The PDK used here is ASAP7 with modified .lib files: the timing, capacitance and power values were changed, while the .lef, .gds and wire RC files are unchanged. All results below are for the modified .lib, and differ from what the original PDK gives.

$ cat config.mk
export PLATFORM = asap7
export DESIGN_NAME = multicycle_control_fsm_flat
export DESIGN_NICKNAME = d
export VERILOG_FILES = /design/src/rtl/multicycle_control_fsm_pkg.sv /design/src/rtl/multicycle_control_fsm_if.sv /design/src/rtl/multicycle_control_fsm_classifier.sv /design/src/rtl/multicycle_control_fsm.sv /design/src/flat_wrapper.sv
export SDC_FILE = /design/constraint.sdc
export NUM_CORES = 1
export LEC_CHECK = 0
export BC_NLDM_LIB_FILES = /design/modified/asap7sc7p5t_AO_RVT_FF_nldm_211120.lib /design/modified/asap7sc7p5t_INVBUF_RVT_FF_nldm_220122.lib /design/modified/asap7sc7p5t_OA_RVT_FF_nldm_211120.lib /design/modified/asap7sc7p5t_SIMPLE_RVT_FF_nldm_211120.lib /design/modified/asap7sc7p5t_SEQ_RVT_FF_nldm_220123.lib
export BUFFER_PORTS_ARGS = -buffer_cell BUFx4_ASAP7_75t_R
export CAP_MARGIN = 0
export CELL_PAD_IN_SITES_DETAIL_PLACEMENT = 1
export CELL_PAD_IN_SITES_GLOBAL_PLACEMENT = 2
export CORE_ASPECT_RATIO = 2
export CORE_MARGIN = 1.5
export CORE_UTILIZATION = 29
export CORNER = BC
export CTS_CLUSTER_DIAMETER = 8
export DETAILED_ROUTE_END_ITERATION = 8
export GPL_ROUTABILITY_DRIVEN = 0
export PLACE_DENSITY = 0.86
export SLEW_MARGIN = 20
export SYNTH_ARGS = -nofsm -noshare
export SYNTH_HDL_FRONTEND = slang
export SYNTH_SLANG_ARGS = --single-unit
$ cat constraint.sdc
# times in ps, capacitances in fF
create_clock -name clk -period 170 [get_ports clk]
set_input_delay 25.5 -clock clk [delete_from_list [all_inputs] [get_ports clk]]
set_output_delay 25.5 -clock clk [all_outputs]
set_load 0.5 [all_outputs]
$ cat src/rtl/multicycle_control_fsm_pkg.sv
// rtl/multicycle_control_fsm_pkg.sv - opcodes, state encodings and datapath select codes for the multicycle control FSM
package riscv_ctrl_pkg;

    localparam logic [6:0] OP_RTYPE  = 7'b0110011;
    localparam logic [6:0] OP_ITYPE  = 7'b0010011;
    localparam logic [6:0] OP_LOAD   = 7'b0000011;
    localparam logic [6:0] OP_STORE  = 7'b0100011;
    localparam logic [6:0] OP_BRANCH = 7'b1100011;
    localparam logic [6:0] OP_JAL    = 7'b1101111;
    localparam logic [6:0] OP_JALR   = 7'b1100111;
    localparam logic [6:0] OP_LUI    = 7'b0110111;
    localparam logic [6:0] OP_AUIPC  = 7'b0010111;

    typedef enum logic [3:0] {
        S_FETCH    = 4'd0,
        S_DECODE   = 4'd1,
        S_EXEC     = 4'd2,
        S_ALUWB    = 4'd3,
        S_MEMADDR  = 4'd4,
        S_MEMRD    = 4'd5,
        S_MEMWB    = 4'd6,
        S_MEMWR    = 4'd7,
        S_BRANCH   = 4'd8,
        S_JAL      = 4'd9,
        S_JALR_ADR = 4'd10,
        S_JALR_LNK = 4'd11,
        S_LUI      = 4'd12,
        S_TRAP     = 4'd13
    } state_t;

    typedef enum logic [3:0] {
        C_RTYPE,
        C_ITYPE,
        C_LOAD,
        C_STORE,
        C_BRANCH,
        C_JAL,
        C_JALR,
        C_LUI,
        C_AUIPC,
        C_ILLEGAL
    } op_class_t;

    localparam logic [1:0] SRCA_PC    = 2'd0;
    localparam logic [1:0] SRCA_OLDPC = 2'd1;
    localparam logic [1:0] SRCA_RS1   = 2'd2;

    localparam logic [1:0] SRCB_RS2   = 2'd0;
    localparam logic [1:0] SRCB_IMM   = 2'd1;
    localparam logic [1:0] SRCB_FOUR  = 2'd2;

    localparam logic [1:0] ALU_ADD    = 2'b00;
    localparam logic [1:0] ALU_SUB    = 2'b01;
    localparam logic [1:0] ALU_FUNCT  = 2'b10;
    localparam logic [1:0] ALU_PASSB  = 2'b11;

    localparam logic [1:0] RES_ALUOUT = 2'd0;
    localparam logic [1:0] RES_MEM    = 2'd1;
    localparam logic [1:0] RES_ALU    = 2'd2;

endpackage

$ cat src/rtl/multicycle_control_fsm_if.sv
// rtl/multicycle_control_fsm_if.sv - shared instruction/data memory request handshake
interface multicycle_control_fsm_if;
    logic mem_req;
    logic mem_we;
    logic adr_src;
    logic mem_ready;

    modport master (output mem_req, output mem_we, output adr_src, input mem_ready);
    modport slave  (input mem_req, input mem_we, input adr_src, output mem_ready);
endinterface

$ cat src/rtl/multicycle_control_fsm_classifier.sv
// rtl/multicycle_control_fsm_classifier.sv - combinational opcode to instruction class decode
module opcode_classifier
    import riscv_ctrl_pkg::*;
#(
    parameter int SUPPORT_JUMPS = 1,
    parameter int SUPPORT_UTYPE = 1
) (
    input  logic [6:0] opcode,
    output op_class_t  op_class
);

    // Disabled instruction groups fall through to ILLEGAL so the FSM treats them like any unknown opcode.
    always_comb begin
        op_class = C_ILLEGAL;
        case (opcode)
            OP_RTYPE:  op_class = C_RTYPE;
            OP_ITYPE:  op_class = C_ITYPE;
            OP_LOAD:   op_class = C_LOAD;
            OP_STORE:  op_class = C_STORE;
            OP_BRANCH: op_class = C_BRANCH;
            OP_JAL:    op_class = (SUPPORT_JUMPS != 0) ? C_JAL   : C_ILLEGAL;
            OP_JALR:   op_class = (SUPPORT_JUMPS != 0) ? C_JALR  : C_ILLEGAL;
            OP_LUI:    op_class = (SUPPORT_UTYPE != 0) ? C_LUI   : C_ILLEGAL;
            OP_AUIPC:  op_class = (SUPPORT_UTYPE != 0) ? C_AUIPC : C_ILLEGAL;
            default:   op_class = C_ILLEGAL;
        endcase
    end

endmodule

$ cat src/rtl/multicycle_control_fsm.sv
// rtl/multicycle_control_fsm.sv - multicycle RV32I main control state machine
module multicycle_control_fsm
    import riscv_ctrl_pkg::*;
#(
    parameter int SUPPORT_JUMPS   = 1,
    parameter int SUPPORT_UTYPE   = 1,
    parameter int TRAP_ON_ILLEGAL = 1
) (
    input  logic                      clk,
    input  logic                      rst,
    input  logic [6:0]                opcode,
    multicycle_control_fsm_if.master  mem,
    output logic                      ir_write,
    output logic                      pc_write,
    output logic                      pc_write_cond,
    output logic                      reg_write,
    output logic [1:0]                alu_src_a,
    output logic [1:0]                alu_src_b,
    output logic [1:0]                alu_op,
    output logic [1:0]                result_src,
    output logic                      retire,
    output logic                      illegal,
    output logic [3:0]                state_o
);

    state_t    state;
    state_t    state_next;
    op_class_t op_class;

    logic       mem_req_d;
    logic       mem_we_d;
    logic       adr_src_d;
    logic       ir_write_d;
    logic       pc_write_d;
    logic       pc_write_cond_d;
    logic       reg_write_d;
    logic [1:0] alu_src_a_d;
    logic [1:0] alu_src_b_d;
    logic [1:0] alu_op_d;
    logic [1:0] result_src_d;
    logic       retire_d;
    logic       illegal_d;

    opcode_classifier #(
        .SUPPORT_JUMPS (SUPPORT_JUMPS),
        .SUPPORT_UTYPE (SUPPORT_UTYPE)
    ) u_classifier (
        .opcode   (opcode),
        .op_class (op_class)
    );

    always_ff @(posedge clk) begin
        if (rst) begin
            state <= S_FETCH;
        end else begin
            state <= state_next;
        end
    end

    always_comb begin
        state_next      = state;
        mem_req_d       = 1'b0;
        mem_we_d        = 1'b0;
        adr_src_d       = 1'b0;
        ir_write_d      = 1'b0;
        pc_write_d      = 1'b0;
        pc_write_cond_d = 1'b0;
        reg_write_d     = 1'b0;
        alu_src_a_d     = SRCA_PC;
        alu_src_b_d     = SRCB_RS2;
        alu_op_d        = ALU_ADD;
        result_src_d    = RES_ALUOUT;
        retire_d        = 1'b0;
        illegal_d       = 1'b0;

        case (state)
            S_FETCH: begin
                mem_req_d    = 1'b1;
                alu_src_a_d  = SRCA_PC;
                alu_src_b_d  = SRCB_FOUR;
                result_src_d = RES_ALU;
                if (mem.mem_ready) begin
                    ir_write_d = 1'b1;
                    pc_write_d = 1'b1;
                    state_next = S_DECODE;
                end
            end
            S_DECODE: begin
                // Branch/jump target oldPC+imm is parked in ALUOut while the class is resolved.
                alu_src_a_d = SRCA_OLDPC;
                alu_src_b_d = SRCB_IMM;
                case (op_class)
                    C_RTYPE, C_ITYPE: state_next = S_EXEC;
                    C_LOAD, C_STORE:  state_next = S_MEMADDR;
                    C_BRANCH:         state_next = S_BRANCH;
                    C_JAL:            state_next = S_JAL;
                    C_JALR:           state_next = S_JALR_ADR;
                    C_LUI:            state_next = S_LUI;
                    C_AUIPC:          state_next = S_ALUWB;
                    default:          state_next = (TRAP_ON_ILLEGAL != 0) ? S_TRAP : S_FETCH;
                endcase
            end
            S_EXEC: begin
                alu_src_a_d = SRCA_RS1;
                if (op_class == C_RTYPE) begin
                    alu_src_b_d = SRCB_RS2;
                    alu_op_d    = ALU_FUNCT;
                end else begin
                    alu_src_b_d = SRCB_IMM;
                    alu_op_d    = ALU_ADD;
                end
                state_next = S_ALUWB;
            end
            S_ALUWB: begin
                reg_write_d  = 1'b1;
                result_src_d = RES_ALUOUT;
                retire_d     = 1'b1;
                state_next   = S_FETCH;
            end
            S_MEMADDR: begin
                alu_src_a_d = SRCA_RS1;
                alu_src_b_d = SRCB_IMM;
                state_next  = (op_class == C_LOAD) ? S_MEMRD : S_MEMWR;
            end
            S_MEMRD: begin
                mem_req_d = 1'b1;
                adr_src_d = 1'b1;
                if (mem.mem_ready) begin
                    state_next = S_MEMWB;
                end
            end
            S_MEMWB: begin
                reg_write_d  = 1'b1;
                result_src_d = RES_MEM;
                retire_d     = 1'b1;
                state_next   = S_FETCH;
            end
            S_MEMWR: begin
                mem_req_d = 1'b1;
                mem_we_d  = 1'b1;
                adr_src_d = 1'b1;
                if (mem.mem_ready) begin
                    retire_d   = 1'b1;
                    state_next = S_FETCH;
                end
            end
            S_BRANCH: begin
                alu_src_a_d     = SRCA_RS1;
                alu_src_b_d     = SRCB_RS2;
                alu_op_d        = ALU_SUB;
                result_src_d    = RES_ALUOUT;
                pc_write_cond_d = 1'b1;
                retire_d        = 1'b1;
                state_next      = S_FETCH;
            end
            S_JAL, S_JALR_LNK: begin
                // PC takes the target held in ALUOut while the ALU forms the link address oldPC+4.
                pc_write_d   = 1'b1;
                result_src_d = RES_ALUOUT;
                alu_src_a_d  = SRCA_OLDPC;
                alu_src_b_d  = SRCB_FOUR;
                state_next   = S_ALUWB;
            end
            S_JALR_ADR: begin
                alu_src_a_d = SRCA_RS1;
                alu_src_b_d = SRCB_IMM;
                state_next  = S_JALR_LNK;
            end
            S_LUI: begin
                alu_src_b_d = SRCB_IMM;
                alu_op_d    = ALU_PASSB;
                state_next  = S_ALUWB;
            end
            S_TRAP: begin
                illegal_d  = 1'b1;
                state_next = S_TRAP;
            end
            default: begin
                state_next = S_FETCH;
            end
        endcase
    end

    // Reset forces every output low in the same cycle, even before the state register has returned to FETCH.
    assign mem.mem_req    = rst ? 1'b0 : mem_req_d;
    assign mem.mem_we     = rst ? 1'b0 : mem_we_d;
    assign mem.adr_src    = rst ? 1'b0 : adr_src_d;
    assign ir_write       = rst ? 1'b0 : ir_write_d;
    assign pc_write       = rst ? 1'b0 : pc_write_d;
    assign pc_write_cond  = rst ? 1'b0 : pc_write_cond_d;
    assign reg_write      = rst ? 1'b0 : reg_write_d;
    assign alu_src_a      = rst ? 2'd0 : alu_src_a_d;
    assign alu_src_b      = rst ? 2'd0 : alu_src_b_d;
    assign alu_op         = rst ? 2'd0 : alu_op_d;
    assign result_src     = rst ? 2'd0 : result_src_d;
    assign retire         = rst ? 1'b0 : retire_d;
    assign illegal        = rst ? 1'b0 : illegal_d;
    assign state_o        = rst ? 4'd0 : state;

endmodule

$ cat src/flat_wrapper.sv
// flat-port wrapper written by rule: the top's interface ports become plain ports
module multicycle_control_fsm_flat import riscv_ctrl_pkg::*;
#(
    parameter int SUPPORT_JUMPS   = 1,
    parameter int SUPPORT_UTYPE   = 1,
    parameter int TRAP_ON_ILLEGAL = 1
)
  (clk, rst, opcode, ir_write, pc_write, pc_write_cond, reg_write, alu_src_a, alu_src_b, alu_op, result_src, retire, illegal, state_o, mem_mem_req, mem_mem_we, mem_adr_src, mem_mem_ready);
  multicycle_control_fsm_if mem_i ();
  input  logic clk;
  input  logic rst;
  input  logic [6:0] opcode;
  output logic ir_write;
  output logic pc_write;
  output logic pc_write_cond;
  output logic reg_write;
  output logic [1:0] alu_src_a;
  output logic [1:0] alu_src_b;
  output logic [1:0] alu_op;
  output logic [1:0] result_src;
  output logic retire;
  output logic illegal;
  output logic [3:0] state_o;
  output wire logic [$bits(mem_i.mem_req)-1:0] mem_mem_req;
  output wire logic [$bits(mem_i.mem_we)-1:0] mem_mem_we;
  output wire logic [$bits(mem_i.adr_src)-1:0] mem_adr_src;
  input wire logic [$bits(mem_i.mem_ready)-1:0] mem_mem_ready;
  assign mem_mem_req = mem_i.mem_req;
  assign mem_mem_we = mem_i.mem_we;
  assign mem_adr_src = mem_i.adr_src;
  assign mem_i.mem_ready = mem_mem_ready;
  multicycle_control_fsm #(.SUPPORT_JUMPS(SUPPORT_JUMPS), .SUPPORT_UTYPE(SUPPORT_UTYPE), .TRAP_ON_ILLEGAL(TRAP_ON_ILLEGAL)) u_core (.clk(clk), .rst(rst), .opcode(opcode), .mem(mem_i), .ir_write(ir_write), .pc_write(pc_write), .pc_write_cond(pc_write_cond), .reg_write(reg_write), .alu_src_a(alu_src_a), .alu_src_b(alu_src_b), .alu_op(alu_op), .result_src(result_src), .retire(retire), .illegal(illegal), .state_o(state_o));
endmodule
$ cat asap7_excerpts/config.mk
# From asap7/config.mk (excerpt)
# A value set with ?= is a default, which the design's own settings replace.
export DONT_USE_CELLS          = *x1p*_ASAP7* *xp*_ASAP7*
export DONT_USE_CELLS          += SDF* ICG*
export MIN_ROUTING_LAYER       ?= M2
export MIN_CLK_ROUTING_LAYER   ?= M4
export MAX_ROUTING_LAYER       ?= M7
$ cat asap7_excerpts/tech.lef
# From asap7/lef/asap7_tech_1x_201209.lef (excerpt)
LAYER M1
  TYPE ROUTING ;
  DIRECTION VERTICAL ;
  PITCH 0.036 ;
  WIDTH 0.018 ;
END M1
LAYER M2
  TYPE ROUTING ;
  DIRECTION HORIZONTAL ;
  WIDTH 0.018 ;
  PITCH 0.045 0.036 ;
END M2
LAYER M3
  TYPE ROUTING ;
  DIRECTION VERTICAL ;
  PITCH 0.036 ;
  WIDTH 0.018 ;
END M3
LAYER M4
  TYPE ROUTING ;
  DIRECTION HORIZONTAL ;
  PITCH 0.048 ;
  WIDTH 0.024 ;
END M4
LAYER M5
  TYPE ROUTING ;
  DIRECTION VERTICAL ;
  PITCH 0.048 ;
  WIDTH 0.024 ;
END M5
LAYER M6
  TYPE ROUTING ;
  DIRECTION HORIZONTAL ;
  PITCH 0.064 ;
  WIDTH 0.032 ;
END M6
LAYER M7
  TYPE ROUTING ;
  DIRECTION VERTICAL ;
  PITCH 0.064 ;
  WIDTH 0.032 ;
  TYPE ROUTING ;
  DIRECTION VERTICAL ;
END M7
# From asap7/lef/asap7sc7p5t_28_R_1x_220121a.lef (excerpt)
SITE asap7sc7p5t
  CLASS CORE ;
  SIZE 0.054 BY 0.270 ;
END asap7sc7p5t
$ cat asap7_excerpts/setRC.tcl
# From asap7/setRC.tcl (excerpt)
# Resistance in kohm and capacitance in fF, per um of wire. Final timing uses extracted values instead.
set_layer_rc -layer M2 -resistance 4.62311E-02 -capacitance 1.84542E-01
set_layer_rc -layer M3 -resistance 3.63251E-02 -capacitance 1.53955E-01
set_layer_rc -layer M4 -resistance 2.03083E-02 -capacitance 1.89434E-01
set_layer_rc -layer M5 -resistance 1.93005E-02 -capacitance 1.71593E-01
set_layer_rc -layer M6 -resistance 1.18619E-02 -capacitance 1.76146E-01
set_layer_rc -layer M7 -resistance 1.25311E-02 -capacitance 1.47030E-01
set_wire_rc -signal -resistance 3.23151E-02 -capacitance 1.73323E-01
set_wire_rc -clock -resistance 5.13971E-02 -capacitance 1.44549E-01
$ cat asap7_excerpts/modified/cells.lib
/* Modified .lib (not the original ASAP7 values) */
/* An excerpt, not the whole library; the values are the modified ones that the flow read. Cells:
   for some kinds of gate, the type with the most instances after synthesis of run 1. It also covers
   part of the worst setup path after layout of run 1. Delay tables are given for some arcs of that
   path, cut to the rows and columns near its slews and loads. Further tables are examples, with
   their first few index points only. Units and nominal conditions, the same in each file, are given
   once. Everything else is left out. */
/* /design/modified/asap7sc7p5t_AO_RVT_FF_nldm_211120.lib (modified) */
library (asap7sc7p5t_AO_RVT_FF_nldm_211120) {
  delay_model : table_lookup;
  capacitive_load_unit (1,ff);
  leakage_power_unit : "1pW";
  time_unit : "1ps";
  voltage_unit : "1V";
  nom_voltage : 0.77;
  lu_table_template (delay_template_7x7_x1) {
    variable_1 : input_net_transition;
    variable_2 : total_output_net_capacitance;
  }
  power_lut_template (power_template_7x7_x1) {
    variable_1 : input_transition_time;
    variable_2 : total_output_net_capacitance;
  }
  cell (AO21x1_ASAP7_75t_R) {
    area : 0.08748;
    leakage_power () {
      value : 118.102;
    }
    pin (Y) {
      direction : output;
      function : "(A1 * A2) + (B)";
      timing () {
        related_pin : "A1";
        timing_sense : positive_unate;
        timing_type : combinational;
        cell_rise (delay_template_7x7_x1) {
          index_1 ("5, 10");
          index_2 ("0.72, 1.44");
          values ( \
            "6.52192, 7.72507", \
            "6.9863, 8.19142" \
          );
        }
      }
      internal_power () {
        related_pin : "B";
        when : "(!A1 * !A2)";
        rise_power (power_template_7x7_x1) {
          index_1 ("5, 10, 20");
          index_2 ("0.72, 1.44");
          values ( \
            "0.171897, 0.179984", \
            "0.163643, 0.170298", \
            "0.15881, 0.164842" \
          );
        }
      }
    }
    pin (A1) {
      direction : input;
      capacitance : 0.688209;
    }
    pin (A2) {
      direction : input;
      capacitance : 0.703932;
    }
    pin (B) {
      direction : input;
      capacitance : 0.704254;
    }
  }
}
/* /design/modified/asap7sc7p5t_INVBUF_RVT_FF_nldm_220122.lib (modified) */
library (asap7sc7p5t_INVBUF_RVT_FF_nldm_211120) {
  lu_table_template (delay_template_7x7_x1) {
    variable_1 : input_net_transition;
    variable_2 : total_output_net_capacitance;
  }
  cell (BUFx2_ASAP7_75t_R) {
    area : 0.0729;
    leakage_power () {
      value : 198.311;
    }
    pin (Y) {
      direction : output;
      function : "A";
    }
    pin (A) {
      direction : input;
      capacitance : 0.536649;
    }
  }
  cell (BUFx3_ASAP7_75t_R) {
    area : 0.08748;
    pin (Y) {
      direction : output;
      function : "A";
      timing () {
        related_pin : "A";
        timing_sense : positive_unate;
        timing_type : combinational;
        cell_rise (delay_template_7x7_x1) {
          index_1 ("40, 80, 160");
          index_2 ("5.76, 11.52, 23.04");
          values ( \
            "17.5642, 21.4743, 28.9509", \
            "21.0743, 24.9994, 32.5208", \
            "25.5912, 29.5071, 36.9777" \
          );
        }
      }
    }
    pin (A) {
      direction : input;
      capacitance : 0.644967;
    }
  }
  cell (BUFx4_ASAP7_75t_R) {
    area : 0.10206;
    pin (Y) {
      direction : output;
      function : "A";
      timing () {
        related_pin : "A";
        timing_sense : positive_unate;
        timing_type : combinational;
        cell_fall (delay_template_7x7_x1) {
          index_1 ("5, 10");
          index_2 ("2.88, 5.76, 11.52");
          values ( \
            "13.8315, 15.7041, 18.8129", \
            "14.9306, 16.8375, 19.9575" \
          );
        }
      }
    }
    pin (A) {
      direction : input;
      capacitance : 0.541228;
    }
  }
  cell (INVx1_ASAP7_75t_R) {
    area : 0.04374;
    leakage_power () {
      value : 42.4011;
    }
    pin (Y) {
      direction : output;
      function : "!A";
      timing () {
        related_pin : "A";
        timing_sense : negative_unate;
        timing_type : combinational;
        cell_rise (delay_template_7x7_x1) {
          index_1 ("5, 10, 20");
          index_2 ("0.72, 1.44, 2.88");
          values ( \
            "3.1918, 4.40543, 6.78193", \
            "4.1001, 5.43889, 7.80468", \
            "5.38553, 7.16385, 9.96607" \
          );
        }
      }
    }
    pin (A) {
      direction : input;
      capacitance : 0.847808;
    }
  }
}
/* /design/modified/asap7sc7p5t_OA_RVT_FF_nldm_211120.lib (modified) */
library (asap7sc7p5t_OA_RVT_FF_nldm_211120) {
  lu_table_template (delay_template_7x7_x1) {
    variable_1 : input_net_transition;
    variable_2 : total_output_net_capacitance;
  }
  cell (OA211x2_ASAP7_75t_R) {
    area : 0.11664;
    leakage_power () {
      value : 201.062;
    }
    pin (Y) {
      direction : output;
      function : "(A1 * B * C) + (A2 * B * C)";
      timing () {
        related_pin : "A2";
        timing_sense : positive_unate;
        timing_type : combinational;
        cell_fall (delay_template_7x7_x1) {
          index_1 ("5, 10, 20, 40");
          index_2 ("1.44, 2.88");
          values ( \
            "16.4738, 18.5437", \
            "17.4325, 19.4943", \
            "19.6964, 21.7583", \
            "23.8686, 25.9136" \
          );
        }
      }
    }
    pin (A1) {
      direction : input;
      capacitance : 0.514108;
    }
    pin (A2) {
      direction : input;
      capacitance : 0.541898;
    }
    pin (B) {
      direction : input;
      capacitance : 0.415166;
    }
    pin (C) {
      direction : input;
      capacitance : 0.424898;
    }
  }
}
/* /design/modified/asap7sc7p5t_SIMPLE_RVT_FF_nldm_211120.lib (modified) */
library (asap7sc7p5t_SIMPLE_RVT_FF_nldm_250407) {
  lu_table_template (delay_template_7x7) {
    variable_1 : input_net_transition;
    variable_2 : total_output_net_capacitance;
  }
  power_lut_template (power_template_7x7) {
    variable_1 : input_transition_time;
    variable_2 : total_output_net_capacitance;
  }
  cell (AND2x2_ASAP7_75t_R) {
    area : 0.08748;
    cell_leakage_power : 116.065;
    leakage_power () {
      value : 116.065;
    }
    pin (Y) {
      direction : output;
      function : "(A * B)";
      timing () {
        related_pin : "A";
        timing_sense : positive_unate;
        timing_type : combinational;
        cell_rise (delay_template_7x7) {
          index_1 ("5, 10, 20");
          index_2 ("1.44, 2.88");
          values ( \
            "7.76969, 9.1001", \
            "8.2883, 9.61743", \
            "9.21384, 10.55" \
          );
        }
      }
      internal_power () {
        related_pin : "B";
        rise_power (power_template_7x7) {
          index_1 ("5, 10");
          index_2 ("1.44, 2.88, 5.76");
          values ( \
            "0.704518, 0.728045, 0.750689", \
            "0.693865, 0.71443, 0.739365" \
          );
        }
      }
    }
    pin (A) {
      direction : input;
      capacitance : 0.605114;
    }
    pin (B) {
      direction : input;
      capacitance : 0.617402;
    }
  }
  cell (NAND2x1_ASAP7_75t_R) {
    area : 0.08748;
    cell_leakage_power : 144.585;
    leakage_power () {
      value : 144.585;
    }
    pin (Y) {
      direction : output;
      function : "(!A) + (!B)";
      timing () {
        related_pin : "A";
        timing_sense : negative_unate;
        timing_type : combinational;
        cell_rise (delay_template_7x7) {
          index_1 ("5, 10");
          index_2 ("0.72, 1.44");
          values ( \
            "3.79992, 4.78103", \
            "4.60305, 5.59002" \
          );
        }
      }
    }
    pin (A) {
      direction : input;
      capacitance : 1.38109;
    }
    pin (B) {
      direction : input;
      capacitance : 1.3831;
    }
  }
  cell (NOR2x1_ASAP7_75t_R) {
    area : 0.08748;
    cell_leakage_power : 80.2776;
    leakage_power () {
      value : 80.2776;
    }
    pin (Y) {
      direction : output;
      function : "(!A * !B)";
      timing () {
        related_pin : "A";
        timing_sense : negative_unate;
        timing_type : combinational;
        cell_fall (delay_template_7x7) {
          index_1 ("10, 20, 40, 80");
          index_2 ("1.44, 2.88");
          values ( \
            "7.70745, 10.3055", \
            "9.7896, 12.6629", \
            "12.6508, 16.3849", \
            "16.4428, 21.373" \
          );
        }
      }
    }
    pin (A) {
      direction : input;
      capacitance : 1.1766;
    }
    pin (B) {
      direction : input;
      capacitance : 1.19253;
    }
  }
  cell (OR3x1_ASAP7_75t_R) {
    area : 0.08748;
    cell_leakage_power : 125.228;
    leakage_power () {
      value : 125.228;
    }
    pin (Y) {
      direction : output;
      function : "(A) + (B) + (C)";
      timing () {
        related_pin : "A";
        timing_sense : positive_unate;
        timing_type : combinational;
        cell_rise (delay_template_7x7) {
          index_1 ("5, 10, 20");
          index_2 ("0.72, 1.44");
          values ( \
            "6.69031, 8.08429", \
            "7.63277, 9.02852", \
            "8.92011, 10.336" \
          );
        }
      }
    }
    pin (A) {
      direction : input;
      capacitance : 0.601399;
    }
    pin (B) {
      direction : input;
      capacitance : 0.564132;
    }
    pin (C) {
      direction : input;
      capacitance : 0.594567;
    }
  }
}
/* /design/modified/asap7sc7p5t_SEQ_RVT_FF_nldm_220123.lib (modified) */
library (asap7sc7p5t_SEQ_RVT_FF_nldm_220123) {
  lu_table_template (delay_template_7x7) {
    variable_1 : input_net_transition;
    variable_2 : total_output_net_capacitance;
  }
  power_lut_template (passive_power_template_7x1) {
    variable_1 : input_transition_time;
  }
  cell (DFFHQNx1_ASAP7_75t_R) {
    area : 0.2916;
    leakage_power () {
      value : 305.917;
    }
    pin (QN) {
      direction : output;
      function : "IQN";
      timing () {
        related_pin : "CLK";
        timing_sense : non_unate;
        timing_type : rising_edge;
        cell_rise (delay_template_7x7) {
          index_1 ("5, 10");
          index_2 ("2.88, 5.76, 11.52, 23.04");
          values ( \
            "39.5556, 48.034, 62.8753, 91.1531", \
            "40.9871, 49.4846, 64.3381, 92.6052" \
          );
        }
      }
    }
    pin (CLK) {
      direction : input;
      capacitance : 0.438488;
      internal_power () {
        when : "(!D * !QN)";
        fall_power (passive_power_template_7x1) {
          index_1 ("5, 10, 20");
          values ( \
            "0.839429, 0.832653, 0.826622" \
          );
        }
      }
    }
    pin (D) {
      direction : input;
      capacitance : 0.521934;
    }
    ff (IQN,IQNN) {
      clocked_on : "CLK";
      next_state : "!D";
    }
  }
}
(results with the modified .lib)
# The excerpt's cells in the synthesized netlist of run 1
[synth_cells_by_type]
columns = ["lib_cell", "count", "total_area_um2"]
rows = [
  ["AO21x1", 15, 1.312],
  ["AND2x2", 13, 1.137],
  ["NOR2x1", 10, 0.875],
  ["OR3x1", 10, 0.875],
  ["NAND2x1", 9, 0.787],
  ["INVx1", 8, 0.350],
  ["BUFx2", 7, 0.510],
  ["OA211x2", 5, 0.583],
  ["DFFHQNx1", 4, 1.166],
  ["BUFx3", 3, 0.262],
  ["types not in the excerpt (21)", 41, 4.564],
  ["total", 125, 12.422],
]

# Cell delays on the worst setup path of the routed design of run 1
# Extracted parasitics: loads include the wires, and delays are computed at the effective capacitance, not at the whole load.
[layout_launch]
path_kind = "flip-flop to output port"
launch_clock_arrival_ps = 18.5
[layout_arcs]
columns = ["lib_cell", "pins", "edges", "input_wire_delay_ps", "in_slew_ps", "fanout", "load_fF", "arc_delay_ps"]
rows = [
  ["DFFHQNx1", "CLK->QN", "rise->rise", 0.0, 6.2, 6, 5.93, 48.7],
  ["BUFx3", "A->Y", "rise->rise", 0.3, 40.8, 17, 15.30, 23.1],
  ["NOR2x1", "A->Y", "rise->fall", 2.4, 27.3, 2, 2.00, 12.0],
  ["OA211x2", "A2->Y", "fall->fall", 0.1, 13.7, 1, 0.61, 17.1],
  ["BUFx4", "A->Y", "fall->fall", 0.0, 6.7, 1, 0.71, 12.8],
]
[layout_path_end]
arrival_ps = 135.0
t_required_ps = 144.5
path_slack_ps = 9.5

(results with the modified .lib)
==> results.cfg, run 1 <==
[status]
outcome = finished clean

[die]
core-area_sq_um = 40.90
fp.dieArea_sq_um = 93.46
io_pins = 31
die_h_um = 12.25
num_rows = 33
die_x_um = 7.627
initial_utilization_pct = 30.37

[finish]
fillers = 290
regMostFlops = u_core.state
reg_top3 = u_core.state (4)
final_cells = 220
fin_util_pct = 42.35
antenna_cells = 0
drive_gt1_share_pct = 45.45
nets = 166
areaGrowthSynthToFinish_pct = 39.44
largest_reg_flops = 4

[logic_synthesis]
avgSynthCellArea_sq_um = 0.09938
syn_nets = 135
yosysMostFrequentCell = AO21x1
synth_commonest_cells = 15 x AO21x1, 13 x AND2x2, 10 x NOR2x1, 10 x OR3x1
synth_area_leaders = AO21x1 11%, DFFHQNx1 9.4%, AND2x2 9.2%
synth-main-ff-cell = DFFHQNx1
yosysTopAreaCell = AO21x1
syn_inst = 125
synth_cell_types = 31
ys_seq_area_share_pct = 9.390
ys_ff_latch = 4
yosysTopAreaCellShare_pct = 10.56
yosysWarnings = 1
netlist_area_sq_um = 12.42
async_reset_ff_share_pct = 0

[timing]
fin_tns_setup_ps = 0
slew_viol_final = 0
finalSetupViolCount = 0
finalClockSkew_ps = 1.166
fin_crit_ps = 160.5
rsz0062_at_grt = false
hold_viol_final = 0
tightest_slew_ps = 56.22
max_freq_ghz = 6.230
period_share_pct = 94.42
maxSlewHeadroom_pct = 82.43

[power_and_ir_drop]
p_leak_nw = 20.69
p_int_mw = 0.4882
power.share.clock_pct = 5.7
peakVddDrop_v = 0.009548
power_mw = 0.8019
p_comb_share_pct = 81.8
powerDensity_nw_per_um2 = 46290
power.switching_fraction_pct = 39.11
power.net_switching_mw = 0.3136
p_seq_share_pct = 12.5

[clock_network]
cts_setup_buffers = 0
cts_hold_buf = 0
ctsResizeCount = 0
clkTransAtPathRegs_ps = 6
insertion_delay_ps = 19
htree_levels = 1
clockBufferDepth = 2
cts_made_buffers = 3
cts_root_buf = BUFx2
cts_tree = built
clock_sinks = 4

[critical_path]
critical_path_class = reg -> out
cp-start-kind = flop
required_ps = 145
reg2reg_slack_ps = 40
worst_setup_path_end_kind = output pin
cp_max_fo = 17
worstPathArrival_ps = 135

[place]
dpl.hpwl_um = 335.1
port_buffers = 30
place_inst = 217

[global_route]
grtUsageTotal_pct = 5.268
grt_pass1_vias = 1327
grt_pass1_wl_um = 633
grt.overflow.total = 0
grt_start_max_net_pins = 18

[detailed_routing]
drt-total-wl_um = 396
antenna_left = 0
viasPerCell = 5.664
drt_pass1_iterations = 4
wl_m3_um = 244
drt_iter0_drc = 53
m4_length_um = 21
wl_per_cell_um = 1.800
drc = 0
wl_m2_um = 117
vias = 1246

[hold_path]
min_path_type = in -> reg

[run]
drv_cap = 0
==> routing by layer <==
metal | vias up | global-route usage (%) | part of all wire [%]
M7 | - | 0 | 0
M6 | 0 | 0 | 0
M5 | 0 | 1.988 | 3.3
M4 | 18 | 1.416 | 5.3
M3 | 46 | 13.22 | 62
M2 | 670 | 8.314 | 30
M1 | 512 | - | -
==> power groups by stage <==
stage / clock network (mW) / logic [mW] / registers (mW)
finish: 0.0454 / 0.656 / 0.100
global route: 0.0476 / 0.679 / 0.102
CTS: 0.0458 / 0.658 / 0.100
detailed placement: 0 / 0.657 / 0.101
global placement: 0 / 0.654 / 0.100
floorplan: 0 / 0.509 / 0.0837
==> critical path: stages, from the launching register on <==
cell and delay [ps]:
DFFHQNx1 49, BUFx3 23, NOR2x1 12, OA211x2 17, BUFx4 13
==> stage by stage <==
step           cell area [sq um]  setup WS, ps  hold WS, ps
2_1_floorplan              12.42         39.47        34.95
3_3_place_gp               17.10         30.00        38.52
3_5_place_dp               17.10         30.42        38.54
4_1_cts                    17.32         10.23        19.45
5_1_grt                    17.32         5.895        20.27
6_report                   17.32         9.479        20.22
==> final timing paths <==
| check | start | endpoint | cells after the start |
|---|---|---|---|
| max | u_core.state[2] | alu_src_a[1] | 4 |
| min | rst | u_core.state[1] | 2 |
| max reg2reg | u_core.state[1] | u_core.state[1] | 5 |
| min reg2reg | u_core.state[0] | u_core.state[2] | 3 |
==> cells by family after synthesis <==
family                 count (synthesis)  share of synthesized area [%]
DFF                                    4                          9.390
and+or+nand+nor                       67                          50.23
AOI/OAI and AO/OA                     34                          29.69
buffers and inverters                 20                          10.68
==> placed cells by master, fill, tap and decap left out, drive strengths merged <==
cell,instances
OA33,1
OR4,5
AO221,1
AND5,1
AND2,13
INV,9
OA211,5
AOI221,1
AND3,9
BUF,40
NAND2,9
AOI211,1
AND4,5
OA21,5
OR2,2
NAND3,1
OR3,11
AO21,15
NOR2,10
AOI22,1
DFFHQN,4
AO32,2
OAI21,2
OR5,1
==> area by class of cell <==
class / instances / area (sq um) / share of cell area, %
inverter: 9 / 0.4082 / 2.357
multi-input combinational: 101 / 9.929 / 57.32
timing repair buffer: 37 / 3.674 / 21.21
tap: 66 / 1.925 / 11.11
sequential: 4 / 1.166 / 6.734
clock buffer: 3 / 0.2187 / 1.263
(Power assumes the default switching activity.)
==> inputs of run 2 (changes only) <==
--- a/config.mk
+++ b/config.mk
@@ -5,19 +5,20 @@
 export SDC_FILE = /design/constraint.sdc
 export NUM_CORES = 1
 export LEC_CHECK = 0
+export ABC_AREA = 1
 export BC_NLDM_LIB_FILES = /design/modified/asap7sc7p5t_AO_RVT_FF_nldm_211120.lib /design/modified/asap7sc7p5t_INVBUF_RVT_FF_nldm_220122.lib /design/modified/asap7sc7p5t_OA_RVT_FF_nldm_211120.lib /design/modified/asap7sc7p5t_SIMPLE_RVT_FF_nldm_211120.lib /design/modified/asap7sc7p5t_SEQ_RVT_FF_nldm_220123.lib
 export BUFFER_PORTS_ARGS = -buffer_cell BUFx4_ASAP7_75t_R
 export CAP_MARGIN = 0
 export CELL_PAD_IN_SITES_DETAIL_PLACEMENT = 1
 export CELL_PAD_IN_SITES_GLOBAL_PLACEMENT = 2
 export CORE_ASPECT_RATIO = 2
-export CORE_MARGIN = 1.5
-export CORE_UTILIZATION = 29
+export CORE_MARGIN = 2
+export CORE_UTILIZATION = 31
 export CORNER = BC
 export CTS_CLUSTER_DIAMETER = 8
 export DETAILED_ROUTE_END_ITERATION = 8
 export GPL_ROUTABILITY_DRIVEN = 0
-export PLACE_DENSITY = 0.86
+export PLACE_DENSITY = 0.88
 export SLEW_MARGIN = 20
 export SYNTH_ARGS = -nofsm -noshare
 export SYNTH_HDL_FRONTEND = slang
(results with the modified .lib)
==> results.cfg, run 2 <==
[critical_path]
required_ps = 145
max_stage_delay_ps = 50
crit_buf_inv = 1
crit_family = flip-flops
cp-start-kind = flop
reg2reg_depth = 5
worstPathArrival_ps = 134
worst_setup_path_end_kind = output pin
critical_path_class = reg -> out
cp.depth = 5
path_cells = AND2x4 > AND3x1 > OR4x1 > OA21x2 > BUFx4
critPathSlowestCell = DFFHQNx1
cp_max_fo = 7

[timing]
maxSlewHeadroom_pct = 84.43
fin_crit_ps = 159.6
hold_viol_final = 0
slew_viol_final = 0
whs_ps = 19.34
fin_tns_setup_ps = 0
finalClockSkew_ps = 0.3939
tightest_slew_ps = 49.81
finalSetupViolCount = 0
max_freq_ghz = 6.265
period_share_pct = 93.90
rsz0062_at_grt = false

[detailed_routing]
antenna_left = 0
drt-total-wl_um = 346
wl_per_cell_um = 1.573
viasPerCell = 4.773
drt_iter0_drc = 5
vias = 1050
drt_pass1_iterations = 2
drc = 0

[die]
die_h_um = 13.29
initial_utilization_pct = 32.69
die_x_um = 8.643
core-area_sq_um = 40.90
io_pins = 31
num_rows = 33
fp.dieArea_sq_um = 114.8

[finish]
fin_util_pct = 43.35
final_cell_mix = 30 x BUFx4, 15 x NAND2x1, 13 x AND3x1
antenna_cells = 0
drive_gt1_share_pct = 48.05
fillers = 309
nets = 166
areaGrowthSynthToFinish_pct = 32.61
regMostFlops = u_core.state
final_common_cell = BUFx4
largest_reg_flops = 4
final_cell_area_sq_um = 17.73
reg_top3 = u_core.state (4)

[power_and_ir_drop]
powerDensity_nw_per_um2 = 42200
p_leak_nw = 22.05
power_mw = 0.7482
peakVddDrop_v = 0.009967

[status]
outcome = finished clean

[logic_synthesis]
syn_inst = 126
yosysWarnings = 1
netlist_area_sq_um = 13.37
syn_nets = 136
avgSynthCellArea_sq_um = 0.1061
yosysTopAreaCellShare_pct = 9.815
synth_area_leaders = NAND2x1 9.8%, DFFHQNx1 8.7%, AND3x1 8.5%
synth_cell_types = 26
async_reset_ff_share_pct = 0
yosysMostFrequentCell = NAND2x1
ys_seq_area_share_pct = 8.724
yosysTopAreaCell = NAND2x1
synth_commonest_cells = 15 x NAND2x1, 13 x AND3x1, 12 x INVx1
ys_ff_latch = 4
synth-main-ff-cell = DFFHQNx1

[clock_network]
cts_tree = built
cts_hold_buf = 0
cts_made_buffers = 3
ctsResizeCount = 0
cts_setup_buffers = 0
clockBufferDepth = 2
insertion_delay_ps = 17
clock_sinks = 4
htree_levels = 1
clkTransAtPathRegs_ps = 5
cts_root_buf = BUFx2

[run]
drv_cap = 0

[global_route]
grt_pass1_wl_um = 557
grt.overflow.total = 0
grt_start_max_net_pins = 11
grt_pass1_vias = 1160
grtUsageTotal_pct = 3.697

[hold_path]
min_path_type = in -> reg
min_delay_path_depth = 2

[place]
dpl_cell_area_sq_um = 17.51
port_buffers = 30
dpl.hpwl_um = 333.5
## run 2: changes by cell type after synthesis, moves of 6 or more
| cell | change |
|---|---|
| OR3x1 | -10 |
| BUFx6f | +6 |
| AO21x1 | -11 |
| AOI21x1 | +8 |
| NAND2x1 | +6 |
| BUFx2 | -7 |
## run 2: cells by family (layout without fill, tap and decap cells)
| family | Yosys count | in the layout | synth area share (%) |
|---|---|---|---|
| AND/OR/NAND/NOR | 68 | 68 | 52.24 |
| AO/OA/AOI/OAI | 28 | 28 | 24.21 |
| buffers and inverters | 26 | 54 | 14.83 |
| flip-flops | 4 | 4 | 8.724 |
## run 2: area by class of cell
type | count | area (sq um) | area share (%)
multi-input combinational | 96 | 10.22 | 57.65
timing repair buffer | 32 | 3.237 | 18.26
tap | 66 | 1.925 | 10.86
sequential | 4 | 1.166 | 6.579
inverter | 19 | 0.9623 | 5.428
clock buffer | 3 | 0.2187 | 1.234
## run 2: path summary, 6_finish.rpt
kind | start | to | slack, ps
hold reg to reg | u_core.state[2] | u_core.state[2] | 47
setup / recovery | u_core.state[1] | alu_src_b[0] | 10
setup reg to reg | u_core.state[1] | u_core.state[0] | 51
hold / removal | rst | u_core.state[3] | 19
## run 2: layer usage
layer / track usage (%) / wire, um
M3: 10.04 / 219
M5: 1.214 / 8
M2: 5.027 / 93
M6: 0 / 0
M4: 1.112 / 23
M7: 0 / 0
## run 2: worst reg2reg max path: stages (launching register included)
cell and delay (ps):
DFFHQNx1 52, INVx1 15, OR4x2 24, AND3x1 8
AND3x1 6, AOI21x1 4
## run 2: power by group
part           switching, mW  total, mW  leakage (nW)  internal (mW)
Clock                 0.0115     0.0417         0.297         0.0302
Sequential            0.0252      0.102          1.31         0.0767
Combinational          0.258      0.605          20.4          0.346
Total                  0.295      0.748          22.1          0.453
## run 2: metrics by stage
stage	setup WS [ps]	instances
2_1_floorplan	53.09	126
3_3_place_gp	30.14	217
3_5_place_dp	29.07	217
4_1_cts	10.03	220
5_1_grt	6.405	220
6_report	10.37	220
==> inputs of run 3 (changes only) <==
==> constraint.sdc (replaced) <==
# times in ps, capacitances in fF
create_clock -name clk -period 160 [get_ports clk]
set_input_delay 24 -clock clk [delete_from_list [all_inputs] [get_ports clk]]
set_output_delay 24 -clock clk [all_outputs]
set_load 0.5 [all_outputs]
(results with the modified .lib)
==> results.cfg, run 3 (synthesis gave the netlist of run 2 again) <==
[status]
outcome = finished clean

[critical_path]
crit_buf_inv = 2
cp.depth = 5
critPathSlowestCell = DFFHQNx2
required_ps = 136
cp-start-kind = flop
critical_path_class = reg -> out
worstPathArrival_ps = 131
worst_setup_path_end_kind = output pin
path_cells = BUFx3 > OR4x2 > OAI21x1 > AO221x1 > BUFx4
cp_max_fo = 5
max_stage_delay_ps = 48
reg2reg_depth = 5
crit_family = flip-flops

[finish]
largest_reg_flops = 4
fillers = 309
final_cells = 223
final_cell_mix = 30 x BUFx4, 15 x NAND2x1, 13 x AND3x1
areaGrowthSynthToFinish_pct = 34.79
regMostFlops = u_core.state
final_common_cell = BUFx4
antenna_cells = 0
drive_gt1_share_pct = 50.32
reg_top3 = u_core.state (4)
nets = 169

[timing]
period_share_pct = 97.13
rsz0062_at_grt = false
fin_tns_setup_ps = 0
maxSlewHeadroom_pct = 90.75
fin_crit_ps = 155.4
slew_viol_final = 0
tightest_slew_ps = 29.61
hold_viol_final = 0
finalClockSkew_ps = 0.5059
max_freq_ghz = 6.435
finalSetupViolCount = 0
fin_ws_ps = 4.590

[clock_network]
cts_tree = built
cts_hold_buf = 0
htree_levels = 1
cts_made_buffers = 3
clkTransAtPathRegs_ps = 5
clockBufferDepth = 2
insertion_delay_ps = 18
clock_sinks = 4
cts_root_buf = BUFx2

[place]
dpl.hpwl_um = 333.4
place_inst = 218
pre_cts_ws_ps = 19.50
port_buffers = 30

[die]
io_pins = 31
num_rows = 33
initial_utilization_pct = 32.69
die_h_um = 13.29
core-area_sq_um = 40.90
die_x_um = 8.643
fp.dieArea_sq_um = 114.8

[detailed_routing]
wl_per_cell_um = 1.583
antenna_left = 0
viasPerCell = 4.901
drt_pass1_iterations = 4
drc = 0
drt-total-wl_um = 353
vias = 1093
drt_iter0_drc = 2

[power_and_ir_drop]
powerDensity_nw_per_um2 = 45560
power.switching_fraction_pct = 38.83
power.share.clock_pct = 5.5
p_comb_share_pct = 81.0
power.net_switching_mw = 0.3188
peakVddDrop_v = 0.01048
p_int_mw = 0.5022
p_leak_nw = 23.02
p_seq_share_pct = 13.5

[global_route]
grt.m3_usage_pct = 10.02
grt.overflow.total = 0
grtUsageTotal_pct = 3.763
grt_use_m4_pct = 1.321
top_usage_layer = M3
grt_pass1_wl_um = 558
grt_start_max_net_pins = 11
grtUsagem2_pct = 5.091
grt_pass1_vias = 1154

[hold_path]
min_delay_path_depth = 2
min_path_type = in -> reg

[run]
drv_cap = 0
==> run 3: final cells by class <==
cell class	instances	area (sq um)	share of cell area, %
Sequential cell	4	1.196	6.634
Clock buffer	3	0.2187	1.214
Timing Repair Buffer	35	3.499	19.42
Multi-Input combinational cell	96	10.22	56.72
Inverter	19	0.9623	5.340
Tap cell	66	1.925	10.68
==> run 3: final timing paths <==
path / start / end / slack, ps
max: u_core.state[2] / retire / 5
min: rst / u_core.state[3] / 17
min reg2reg: u_core.state[1] / u_core.state[1] / 46
max reg2reg: u_core.state[2] / u_core.state[0] / 43
==> run 3: metrics by stage <==
stage                     utilization [%]  area [sq um]  power [mW]  hold WS, ps
after detailed placement            43.03         17.60      0.7641        35.37
after global routing                44.06         18.02      0.8518        16.26
after global placement              43.03         17.60      0.7601        34.89
final                               44.06         18.02      0.8210        17.10
after floorplan                         -         13.37      0.6319        27.29
after CTS                           43.57         17.82      0.8093        16.75
==> run 3: routing by layer <==
metal  part of all wire (%)  wire, um  up-vias
M1                        -         -      473
M2                       28       100      573
M3                       61       216       36
M4                      7.1        25       11
M5                      3.1        11        0
M6                        0         0        0
M7                        0         0        -
==> run 3: worst register-to-register path: cells and delay by family, from the launching register on <==
kind | cells | stage delay [ps]
DFF | 1 | 48
and+or+nand+nor | 3 | 39
buffers and inverters | 1 | 16
AOI/OAI and AO/OA | 1 | 4
==> run 3: power groups by stage <==
stage / registers [mW] / clock network [mW] / logic, mW
floorplan: 0.0894 / 0 / 0.542
global placement: 0.112 / 0 / 0.649
detailed placement: 0.112 / 0 / 0.652
CTS: 0.111 / 0.0454 / 0.653
global route: 0.112 / 0.0497 / 0.690
finish: 0.111 / 0.0452 / 0.665
==> run 3: timing repair <==
item / 4_1_cts / 5_1_grt
setup buffers: 0 / 2
resized for setup: 0 / 2
setup endpoints to repair: 0 / 4
